$ cat config.mk
export PLATFORM = asap7
export DESIGN_NAME = contador_cascada_param
export DESIGN_NICKNAME = d
export VERILOG_FILES = /design/src/rtl/contador_pkg.sv /design/src/rtl/contador_slice.sv /design/src/rtl/contador_cascada_param.sv
export SDC_FILE = /design/constraint.sdc
export NUM_CORES = 1
export LEC_CHECK = 0
export BUFFER_PORTS_ARGS = -buffer_cell BUFx2_ASAP7_75t_R
export CAP_MARGIN = 20
export CORE_ASPECT_RATIO = 1.2
export CORE_MARGIN = 1.2
export CORE_UTILIZATION = 55
export CORNER = WC
export CTS_CLUSTER_DIAMETER = 10
export DETAILED_ROUTE_END_ITERATION = 16
export PLACE_DENSITY = 0.87
export SLEW_MARGIN = 20
export SYNTH_ARGS = -nofsm -noshare
export SYNTH_HDL_FRONTEND = slang
export SYNTH_SLANG_ARGS = --single-unit
$ cat constraint.sdc
# times in ps, capacitances in fF
create_clock -name clk -period 1075 [get_ports clk]
set_clock_uncertainty 20 [all_clocks]
set_input_delay 53.75 -clock clk [delete_from_list [all_inputs] [get_ports clk]]
set_output_delay 53.75 -clock clk [all_outputs]
set_load 10 [all_outputs]
$ cat src/rtl/contador_pkg.sv
// Shared definitions for the cascaded counter: operation encodings and default geometry.
package contador_pkg;

    // Operation select applied to the counter on each enabled edge
    typedef enum logic [1:0] {
        MODO_UP   = 2'b00,
        MODO_DN   = 2'b01,
        MODO_BIG  = 2'b10,
        MODO_LOAD = 2'b11
    } modo_e;

    // Default geometry gives the classic 16-bit counter built from four nibbles
    localparam int DEF_SLICE_W    = 4;
    localparam int DEF_NUM_SLICES = 4;
    localparam int DEF_STEP_UP    = 1;
    localparam int DEF_STEP_DN    = 1;
    localparam int DEF_STEP_BIG   = 3;

endpackage

$ cat src/rtl/contador_slice.sv
// One SLICE_W-bit stage of the counter datapath: adds or subtracts its slice of the
// step constant, taking a carry/borrow from the stage below and passing one upward.
module contador_slice
    import contador_pkg::*;
#(
    parameter int SLICE_W = DEF_SLICE_W
) (
    input  logic [SLICE_W-1:0] i_a,
    input  logic [SLICE_W-1:0] i_b,
    input  logic               i_sub,
    input  logic               i_cin,
    output logic [SLICE_W-1:0] o_s,
    output logic               o_cout
);

    logic [SLICE_W:0] w_sum;
    logic [SLICE_W:0] w_dif;

    // One extra bit holds the carry (add) or the borrow (subtract); a negative
    // difference always sets that top bit, so it doubles as the borrow-out.
    assign w_sum = {1'b0, i_a} + {1'b0, i_b} + (SLICE_W+1)'(i_cin);
    assign w_dif = {1'b0, i_a} - {1'b0, i_b} - (SLICE_W+1)'(i_cin);

    assign {o_cout, o_s} = i_sub ? w_dif : w_sum;

endmodule

$ cat src/rtl/contador_cascada_param.sv
// Parametrised up/down/load counter made of NUM_SLICES cascaded slices. Owns the
// count and per-slice carry registers; the slices only do the arithmetic.
module contador_cascada_param
    import contador_pkg::*;
#(
    parameter int SLICE_W    = DEF_SLICE_W,
    parameter int NUM_SLICES = DEF_NUM_SLICES,
    parameter int STEP_UP    = DEF_STEP_UP,
    parameter int STEP_DN    = DEF_STEP_DN,
    parameter int STEP_BIG   = DEF_STEP_BIG
) (
    input  logic                          clk,
    input  logic                          reset_L,
    input  logic                          enb,
    input  logic [1:0]                    modo,
    input  logic [SLICE_W*NUM_SLICES-1:0] D,
    output logic [SLICE_W*NUM_SLICES-1:0] Q,
    output logic [NUM_SLICES-1:0]         RCO
);

    localparam int W = SLICE_W * NUM_SLICES;

    // Steps are zero-extended to the full word so large steps spill into upper slices
    localparam logic [W-1:0] L_STEP_UP  = W'(STEP_UP);
    localparam logic [W-1:0] L_STEP_DN  = W'(STEP_DN);
    localparam logic [W-1:0] L_STEP_BIG = W'(STEP_BIG);

    logic [W-1:0]          r_q;
    logic [NUM_SLICES-1:0] r_rco;
    logic [W-1:0]          w_step;
    logic                  w_sub;
    logic [W-1:0]          w_next;
    logic [NUM_SLICES:0]   w_carry;

    assign w_sub      = (modo == MODO_DN) || (modo == MODO_BIG);
    assign w_carry[0] = 1'b0;

    // Pick the full-word step for the current operation; load does not use it
    always_comb begin
        w_step = '0;
        case (modo)
            MODO_UP:  w_step = L_STEP_UP;
            MODO_DN:  w_step = L_STEP_DN;
            MODO_BIG: w_step = L_STEP_BIG;
            default:  w_step = '0;
        endcase
    end

    // Chain the slices so each carry/borrow-out feeds the next slice up
    for (genvar gi = 0; gi < NUM_SLICES; gi++) begin : g_slice
        contador_slice #(
            .SLICE_W (SLICE_W)
        ) u_slice (
            .i_a    (r_q[gi*SLICE_W +: SLICE_W]),
            .i_b    (w_step[gi*SLICE_W +: SLICE_W]),
            .i_sub  (w_sub),
            .i_cin  (w_carry[gi]),
            .o_s    (w_next[gi*SLICE_W +: SLICE_W]),
            .o_cout (w_carry[gi+1])
        );
    end

    // Register the count and the carry flags of this update; reset beats everything
    always_ff @(posedge clk) begin
        if (!reset_L) begin
            r_q   <= '0;
            r_rco <= '0;
        end else if (!enb) begin
            r_rco <= '0;
        end else if (modo == MODO_LOAD) begin
            r_q   <= D;
            r_rco <= '0;
        end else begin
            r_q   <= w_next;
            r_rco <= w_carry[NUM_SLICES:1];
        end
    end

    assign Q   = r_q;
    assign RCO = r_rco;

endmodule
# Word-level counts from Yosys, hierarchy flattened
# Cells that the tools add are included.
[word_totals]
regBits = 20
in_bits = 21
out_inout_bits = 20
wordCells = 31
[op_classes]
add_sub_neg = 14
n_eq_ne = 3
muxes = 6
n_bitwise = 2
n_reduce_logical = 4
[op_table]
columns = ["cell", "count"]
rows = [
  ["2-to-1 mux 5 bit", 4],
  ["2-to-1 mux 16 bit", 1],
  ["adder 4 x 1 -> 5 bit, second input constant", 3],
  ["adder 5 x 1 -> 5 bit", 3],
  ["subtractor 4 x 1 -> 5 bit, second input constant", 3],
  ["subtractor 5 x 1 -> 5 bit", 3],
  ["adder 4 x 2 -> 5 bit", 1],
  ["subtractor 4 x 2 -> 5 bit", 1],
  ["equality test 2 bit, second input constant", 2],
  ["one-hot mux 2 bit (2 select lines)", 1],
  ["OR reduction 3 bit", 1],
  ["equality test 2 x 1 -> 1 bit, second input constant", 1],
  ["logical NOT 2 bit", 1],
  ["NOT 1 bit", 2],
  ["OR reduction 2 bit", 1],
  ["logical OR 1 bit", 1],
]

# Logic depth before layout (Yosys ltp)
# Gate-level depths: netlist of run 1.
[depth]
word_depth = 12
depth_mapped = 12
depth_no_buf = 9

# Hierarchy
# From an unflattened synthesis of run 1, not the netlist that was laid out.
[hier_totals]
hier_cells = 257
hier_area_um2 = 30.166
[modules_own_cells]
columns = ["mod", "instances", "cells_each", "area_per_inst_um2", "seq_area_each_um2"]
rows = [
  ["contador_cascada_param", 1, 125, 15.469, 5.832],
  ["contador_slice", 4, 33, 3.674, 0.000],
]

# Least setup slack after synthesis of run 1
# Ideal clock, no wire load.
[synth_timing]
kind = "input port to flip-flop"
from = "in modo[0]"
to = "reg r_q[12] (netlist: Q[12])"
setup_ps = 8.2
t_arrival_ps = 626.4
required_ps = 1046.8
slack_ps = 420.4
cell_stages = 12
path_buffers = 3
path_cell_list = "BUFx2 NAND2x1 BUFx2 NAND2x1 FAx1 NOR3x1 AOI22x1 AOI21x1 AND2x4 OA21x2 OA211x2 BUFx3"
[synth_between]
elab_chain_cells = 12
word_cells_on_any_way = 20
cone_classes = "add/sub: 8; eq/ne: 3; mux: 6; reduce/logical: 3"
[synth_lines]
columns = ["item", "line_no", "source"]
rows = [
  ["from (decl)", "contador_cascada_param.sv:15", "input logic [1:0] modo,"],
  ["equality test 2 x 1 -> 1 bit / logical NOT 2 bit (equally long branches)", "contador_cascada_param.sv:35, contador_cascada_param.sv:41", ""],
  ["OR reduction 2 bit (no source line)", "n/a", ""],
  ["one-hot mux 2 bit (2 select lines)", "contador_cascada_param.sv:41", "case (modo)"],
  ["adder 4 x 2 -> 5 bit / subtractor 4 x 2 -> 5 bit (equally long branches)", "contador_slice.sv:21, contador_slice.sv:22", ""],
  ["2-to-1 mux 5 bit", "contador_slice.sv:24", "assign {o_cout, o_s} = i_sub ? w_dif : w_sum;"],
  ["adder 5 x 1 -> 5 bit / subtractor 5 x 1 -> 5 bit (equally long branches)", "contador_slice.sv:21, contador_slice.sv:22", ""],
  ["2-to-1 mux 5 bit", "contador_slice.sv:24", ""],
  ["adder 5 x 1 -> 5 bit / subtractor 5 x 1 -> 5 bit (equally long branches)", "contador_slice.sv:21, contador_slice.sv:22", ""],
  ["2-to-1 mux 5 bit", "contador_slice.sv:24", ""],
  ["adder 5 x 1 -> 5 bit / subtractor 5 x 1 -> 5 bit (equally long branches)", "contador_slice.sv:21, contador_slice.sv:22", ""],
  ["2-to-1 mux 5 bit", "contador_slice.sv:24", ""],
  ["2-to-1 mux 16 bit *", "contador_cascada_param.sv:70", "end else if (modo == MODO_LOAD) begin"],
  ["to (signal assigned)", "contador_cascada_param.sv:74", "r_q <= w_next;"],
  ["to (decl)", "contador_cascada_param.sv:28", "logic [W-1:0] r_q;"],
]
# Every way passes the cells marked *; elsewhere a longest branch is shown, timed or not.
# A chain may end at the register's enable or synchronous reset.

# Final worst setup path of run 1
# Ends and elaborated chain as after synthesis.

==> results.sh, run 1 <==
export IMPL_status="finished, final reports clean"
export IMPL_r2r_setup_slack_ps=539
export IMPL_yosys_top_cells_area="DFFHQNx1 26%, OA21x2 9.0%, AND3x1 6.2%"
export IMPL_setup_viol=0
export IMPL_cts_buffers=3
export IMPL_path_max_fanout=15
export IMPL_syn_cell_area_um2=22.7
export IMPL_drive_above_1_share_pct=38.9
export IMPL_areaGrowthSynthToFinish_pct=15.8
export IMPL_antennaDiodeCount=0
export IMPL_fmax_ghz=1.45
export IMPL_avgViaCountPerCell=6.97
export IMPL_ir_drop_uv=1000
export IMPL_p_leak_uw=0.313
export IMPL_drt_iter0_drc=72
export IMPL_rr_worst_depth=8
export IMPL_synth_seq_area_share_pct=25.7
export IMPL_n_fill_cell=224
export IMPL_critPathCapture="Q[12]"
export IMPL_grt_pass1_wl_um=754
export IMPL_endpoint_kind="flop"
export IMPL_die_h_um=9.44
export IMPL_finalHoldViolations=0
export IMPL_required_ps=1121
export IMPL_via_count=1946
export IMPL_grt_pass1_vias=1745
export IMPL_synth_top_area_share_pct=25.7
export IMPL_root_buffer="BUFx2"
export IMPL_die_area_um2=78.1
export IMPL_final_common_cell="BUFx2"
export IMPL_portBuffers=40
export IMPL_fp_dieW_um=8.27
export IMPL_reg2reg_from="Q[1]"
export IMPL_synth_seq_cells=20
export IMPL_layout_nets=254
export IMPL_syn_inst=200
export IMPL_synth_cell_types=34
export IMPL_tritoncts="built"
export IMPL_hpwl_um=349
export IMPL_clockBufferDepth=2
export IMPL_drv_cap=0
export IMPL_coreArea_um2=39.0
export IMPL_drt_wl_total_um=462
export IMPL_yosys_area_top_type="DFFHQNx1"
export IMPL_grt_ovfl_total=0
export IMPL_clkLatencyLatePin_ps=68
export IMPL_grt_max_degree=27
export IMPL_postRouteAntennaNets=0
export IMPL_syn_num_nets=223
export IMPL_ctsResizeCount=0
export IMPL_wire_per_inst_um=1.66
export IMPL_grtUsageTotal_pct=7.40
export IMPL_path_clk_slew_ps=50
export IMPL_worst_pin_slew_ps=163
export IMPL_synth_warnings=1
export IMPL_holdBufCountCts=0
export IMPL_num_rows=25
export IMPL_r2r_end="Q[15]"
export IMPL_arrival_ps=734
export IMPL_drt_first_pass_iters=3
export IMPL_fin_hold_ws_ps=22.8
export IMPL_p_per_area_nw_per_um2=1890
export IMPL_crit_start="modo[0]"
export IMPL_ioPinCount=41
export IMPL_criticalPathCategory="in2reg"
export IMPL_postCtsSetupRepairBufs=0
export IMPL_layout_common_cells="43 x BUFx2, 22 x INVx1, 20 x DFFHQNx1, 20 x OA21x2"
export IMPL_h_tree_depth=1
export IMPL_drc_errors=0
export IMPL_period_needed_ps=688
export IMPL_worstSetupStartpointType="primary input"
export IMPL_maxSlewHeadroom_pct=48.9
export IMPL_grt_setup_unrepaired="no"
export IMPL_min_path_type="in2reg"
export IMPL_syn_area_per_cell_um2=0.114
export IMPL_place_gp_congestion=0.466
export IMPL_cts_sinks=20
export IMPL_period_share_pct=64.0
export IMPL_start_util_pct=58.3
export IMPL_maxSlewViolCount=0
export IMPL_tns_ps=0
[layer usage]
| metal | vias up | share of wire (%) | wire, µm | global-route usage [%] |
|---|---|---|---|---|
| M1 | 757 | - | - | - |
| M2 | 1037 | 38 | 175 | 17.2 |
| M3 | 131 | 48 | 221 | 13.9 |
| M4 | 21 | 9.3 | 43 | 1.54 |
| M5 | 0 | 4.5 | 21 | 3.35 |
| M6 | 0 | 0 | 0 | 0 |
| M7 | - | 0 | 0 | 0 |
[registers in the layout (all words and copies together) (netlist names)]
name,count
Q,16
RCO,4
[report_power, final]
group | leakage [µW] | internal (µW) | switching [µW]
combinational | 0.257 | 9.48 | 12.2
sequential | 0.0530 | 18.7 | 1.65
clock | 0.00283 | 2.27 | 5.05
[worst max-delay path, stage by stage]
cell     delay (ps)
BUFx2            56
NAND2x1          72
BUFx3            54
BUFx3            40
BUFx3            37
NAND2x1          24
FAx1             86
NOR3x1           63
AOI22x1          50
AOI21x1          59
AND2x4           51
OA21x2           36
OA211x2          47
[worst min-delay path by stage]
stage	start	end	slack, ps	cells after the start
6_report	D[0]	Q[0]	23	4
5_1_grt	D[0]	Q[0]	20	4
2_1_floorplan	D[0]	Q[0]	73	3
3_5_place_dp	Q[1]	Q[1]	102	2
3_3_place_gp	Q[13]	Q[13]	100	2
4_1_cts	D[0]	Q[0]	23	4
[synth_stat cells]
| master | instances |
|---|---|
| AND2x2 | 4 |
| AO21x1 | 16 |
| BUFx3 | 1 |
| AND3x1 | 16 |
| AND4x2 | 1 |
| FAx1 | 2 |
| BUFx2 | 16 |
| OR2x2 | 3 |
| OA21x2 | 20 |
| XOR2x2 | 1 |
| AND5x1 | 1 |
| AND3x2 | 1 |
| AO221x1 | 1 |
| NOR2x1 | 8 |
| OR3x1 | 7 |
| NOR3x1 | 1 |
| AOI22x1 | 2 |
| INVx1 | 22 |
| AND4x1 | 11 |
| DFFHQNx1 | 20 |
| OR5x1 | 2 |
| XNOR2x2 | 4 |
| AOI21x1 | 6 |
| OAI21x1 | 3 |
| AOI211x1 | 1 |
| INVx2 | 1 |
| XNOR2x1 | 1 |
| AO32x1 | 1 |
| NAND2x1 | 11 |
| OA211x2 | 7 |
| AO22x1 | 2 |
| OR4x1 | 5 |
| AND2x4 | 1 |
| OAI22x1 | 1 |
[cell type report]
cell class / instances / area [µm²] / share of cell area (%)
clock buffer: 3 / 0.219 / 0.831
inverter: 23 / 1.02 / 3.88
multi-input combinational: 140 / 14.6 / 55.5
sequential: 20 / 5.83 / 22.1
tap: 50 / 1.46 / 5.54
timing repair buffer: 43 / 3.18 / 12.1
[cell families (layout without fill, tap and decap cells)]
logic type,Yosys count,count (layout),share of synthesized area (%)
AO/OA/AOI/OAI,60,60,28.4
XOR/XNOR,6,6,4.30
adder cells (fa/ha/maj),2,2,1.80
buffers and inverters,40,69,10.0
flip-flops,20,20,25.7
AND/OR/NAND/NOR,72,72,29.9
[stage by stage]
stage | total power [µW] | area [µm²] | setup WS (ps) | cells | utilization [%]
floorplan | 39.9 | 22.7 | 420 | 200 | -
global placement | 42.7 | 25.9 | 334 | 273 | 66.3
detailed placement | 42.8 | 25.9 | 325 | 273 | 66.3
CTS | 49.4 | 26.1 | 401 | 276 | 66.8
global route | 51.3 | 26.3 | 356 | 279 | 67.5
finish | 49.7 | 26.3 | 387 | 279 | 67.5
Note: power is estimated with default switching activity, not from simulation.
==> run 2, diff against run 1 <==
- CORE_UTILIZATION: 55 -> 49
- PLACE_DENSITY: 0.87 -> 0.82
- clock period: 1075 -> 560 ps (I/O delays scaled with it)
==> run 2 against run 1 <==
Non-clock buffer count grew 9. Register-to-register slack lost 510 ps. Global-route usage shrank 0.089 points. Cell area grew 3.8%. Utilization shrank 6.6 points. Critical path depth shrank 5. Combinational power grew 98%. Total power grew 100%. Via count grew 1.7%. Critical path type is now reg2reg.
==> results.sh, run 2 (synthesis gave the netlist of run 1 again) <==
export IMPL_status="finished, final reports clean"
export IMPL_setup_ws_ps=33.9
export IMPL_internal_power_uw=61.9
export IMPL_grt_max_degree=27
export IMPL_crit_chain="NAND2x2, FAx1, BUFx2, AOI22x1, AOI21x1, AND2x4, AND4x2, AND3x2"
export IMPL_areaGrowthSynthToFinish_pct=20.3
export IMPL_drive_above_1_share_pct=42.7
export IMPL_die_h_um=9.86
export IMPL_coreArea_um2=44.9
export IMPL_path_clk_slew_ps=60
export IMPL_n_fill_cell=254
export IMPL_grt_ovfl_total=0
export IMPL_required_ps=591
export IMPL_tritoncts="built"
export IMPL_fp_dieW_um=8.62
export IMPL_cts_buffers=3
export IMPL_fmax_ghz=1.90
export IMPL_h_tree_depth=1
export IMPL_regArea_um2=5.83
export IMPL_avgViaCountPerCell=6.75
export IMPL_layout_common_cells="53 x BUFx2, 21 x INVx1, 20 x DFFHQNx1, 20 x OA21x2"
export IMPL_clkPwrFrac_pct=17.7
export IMPL_grtUsageTotal_pct=7.31
export IMPL_maxSlewViolCount=0
export IMPL_layout_nets=263
export IMPL_min_path_type="in2reg"
export IMPL_wire_per_inst_um=1.74
export IMPL_critPathSlowestCell="DFFHQNx1"
export IMPL_die_area_um2=85.0
export IMPL_utilization_pct=60.9
export IMPL_p_switching_uw=38.3
export IMPL_antennaDiodeCount=0
export IMPL_grt_setup_unrepaired="no"
export IMPL_drt_first_pass_iters=2
export IMPL_seq_power_share_pct=39.1
export IMPL_via_count=1979
export IMPL_hpwl_um=375
export IMPL_arrival_ps=557
export IMPL_maxSlewHeadroom_pct=47.9
export IMPL_setup_viol=0
export IMPL_path_max_fanout=9
export IMPL_grt_pass1_vias=1858
export IMPL_path_delay_family="simple AND/OR/NAND/NOR gates"
export IMPL_grt_pass1_wl_um=821
export IMPL_cts_sinks=20
export IMPL_p_leak_uw=0.326
export IMPL_period_share_pct=93.9
export IMPL_clockBufferDepth=2
export IMPL_start_util_pct=50.6
export IMPL_period_needed_ps=526
export IMPL_portBuffers=40
export IMPL_p_per_area_nw_per_um2=3680
export IMPL_postRouteAntennaNets=0
export IMPL_criticalPathCategory="reg2reg"
export IMPL_root_buffer="BUFx2"
export IMPL_placed_cell_area_um2=26.5
export IMPL_cpPeakStageDelay_ps=105
export IMPL_multi_input_area_um2=14.7
export IMPL_drt_wl_total_um=511
export IMPL_finalHoldViolations=0
export IMPL_drc_errors=0
export IMPL_pwr_share_comb_pct=43.2
export IMPL_drv_cap=0
export IMPL_largest_reg_flops=16
export IMPL_worst_pin_slew_ps=167
export IMPL_place_gp_congestion=0.491
export IMPL_final_area_um2=27.3
export IMPL_drt_iter0_drc=42
export IMPL_clkLatencyLatePin_ps=72
export IMPL_num_rows=27
export IMPL_final_common_cell="BUFx2"
export IMPL_switching_share_pct=38.1
export IMPL_worstSetupStartpointType="flop"
export IMPL_tns_ps=0
export IMPL_preCtsSetupSlack_ps=48.0
export IMPL_endpoint_kind="flop"
export IMPL_ir_drop_uv=999
export IMPL_worstPathBufferInverterCount=1
export IMPL_ioPinCount=41
==> run 2: timing repair <==
item / CTS / global route
endpoints found under the hold margin: 13 / 0
setup buffers: 0 / 0
gates resized for setup: 0 / 0
hold buffers: 7 / 0
==> run 2: stage by stage <==
stage	power, µW	std cells	hold slack, ps
CTS	100	293	6.81
global route	104	293	3.45
finish	101	293	6.77
global placement	82.9	282	80.1
detailed placement	83.1	282	79.3
floorplan	77.1	200	47.6
==> run 2: tightest hold or removal path, cell delays in order <==
cell and delay, ps:
BUFx2 24, AO21x1 29, OA211x2 47
==> run 2: layer usage <==
metal | wire, µm | part of all wire, % | vias up | global-route usage (%)
M7 | 0 | 0 | - | 0
M6 | 0 | 0 | 0 | 0
M5 | 23 | 4.5 | 0 | 2.87
M4 | 55 | 11 | 22 | 2.18
M3 | 251 | 49 | 142 | 15.0
M2 | 180 | 35 | 1039 | 15.4
M1 | - | - | 776 | -
==> run 2: final timing paths <==
path	end	depth (start not counted)	slack, ps	start
worst min-delay path	Q[1]	3	7	D[1]
worst max-delay path	RCO[3]	8	34	Q[0]
worst min register to register	Q[13]	2	103	Q[13]
worst max register to register	RCO[3]	8	34	Q[0]
==> run 2: layout make-up <==
| cell class | count | share of cell area [%] |
|---|---|---|
| clock buffer | 4 | 1.23 |
| sequential | 20 | 21.3 |
| tap | 54 | 5.76 |
| multi-input combinational | 140 | 53.9 |
| timing repair buffer | 52 | 14.0 |
| inverter | 23 | 3.79 |
==> run 2: power by group through the flow <==
stage | clock, µW | combinational [µW] | sequential (µW)
final | 17.8 | 43.4 | 39.3
after detailed placement | 0 | 42.5 | 40.6
after global placement | 0 | 42.2 | 40.6
after CTS | 17.9 | 43.3 | 39.2
after global routing | 18.8 | 45.2 | 39.5
after floorplan | 0 | 37.4 | 39.7
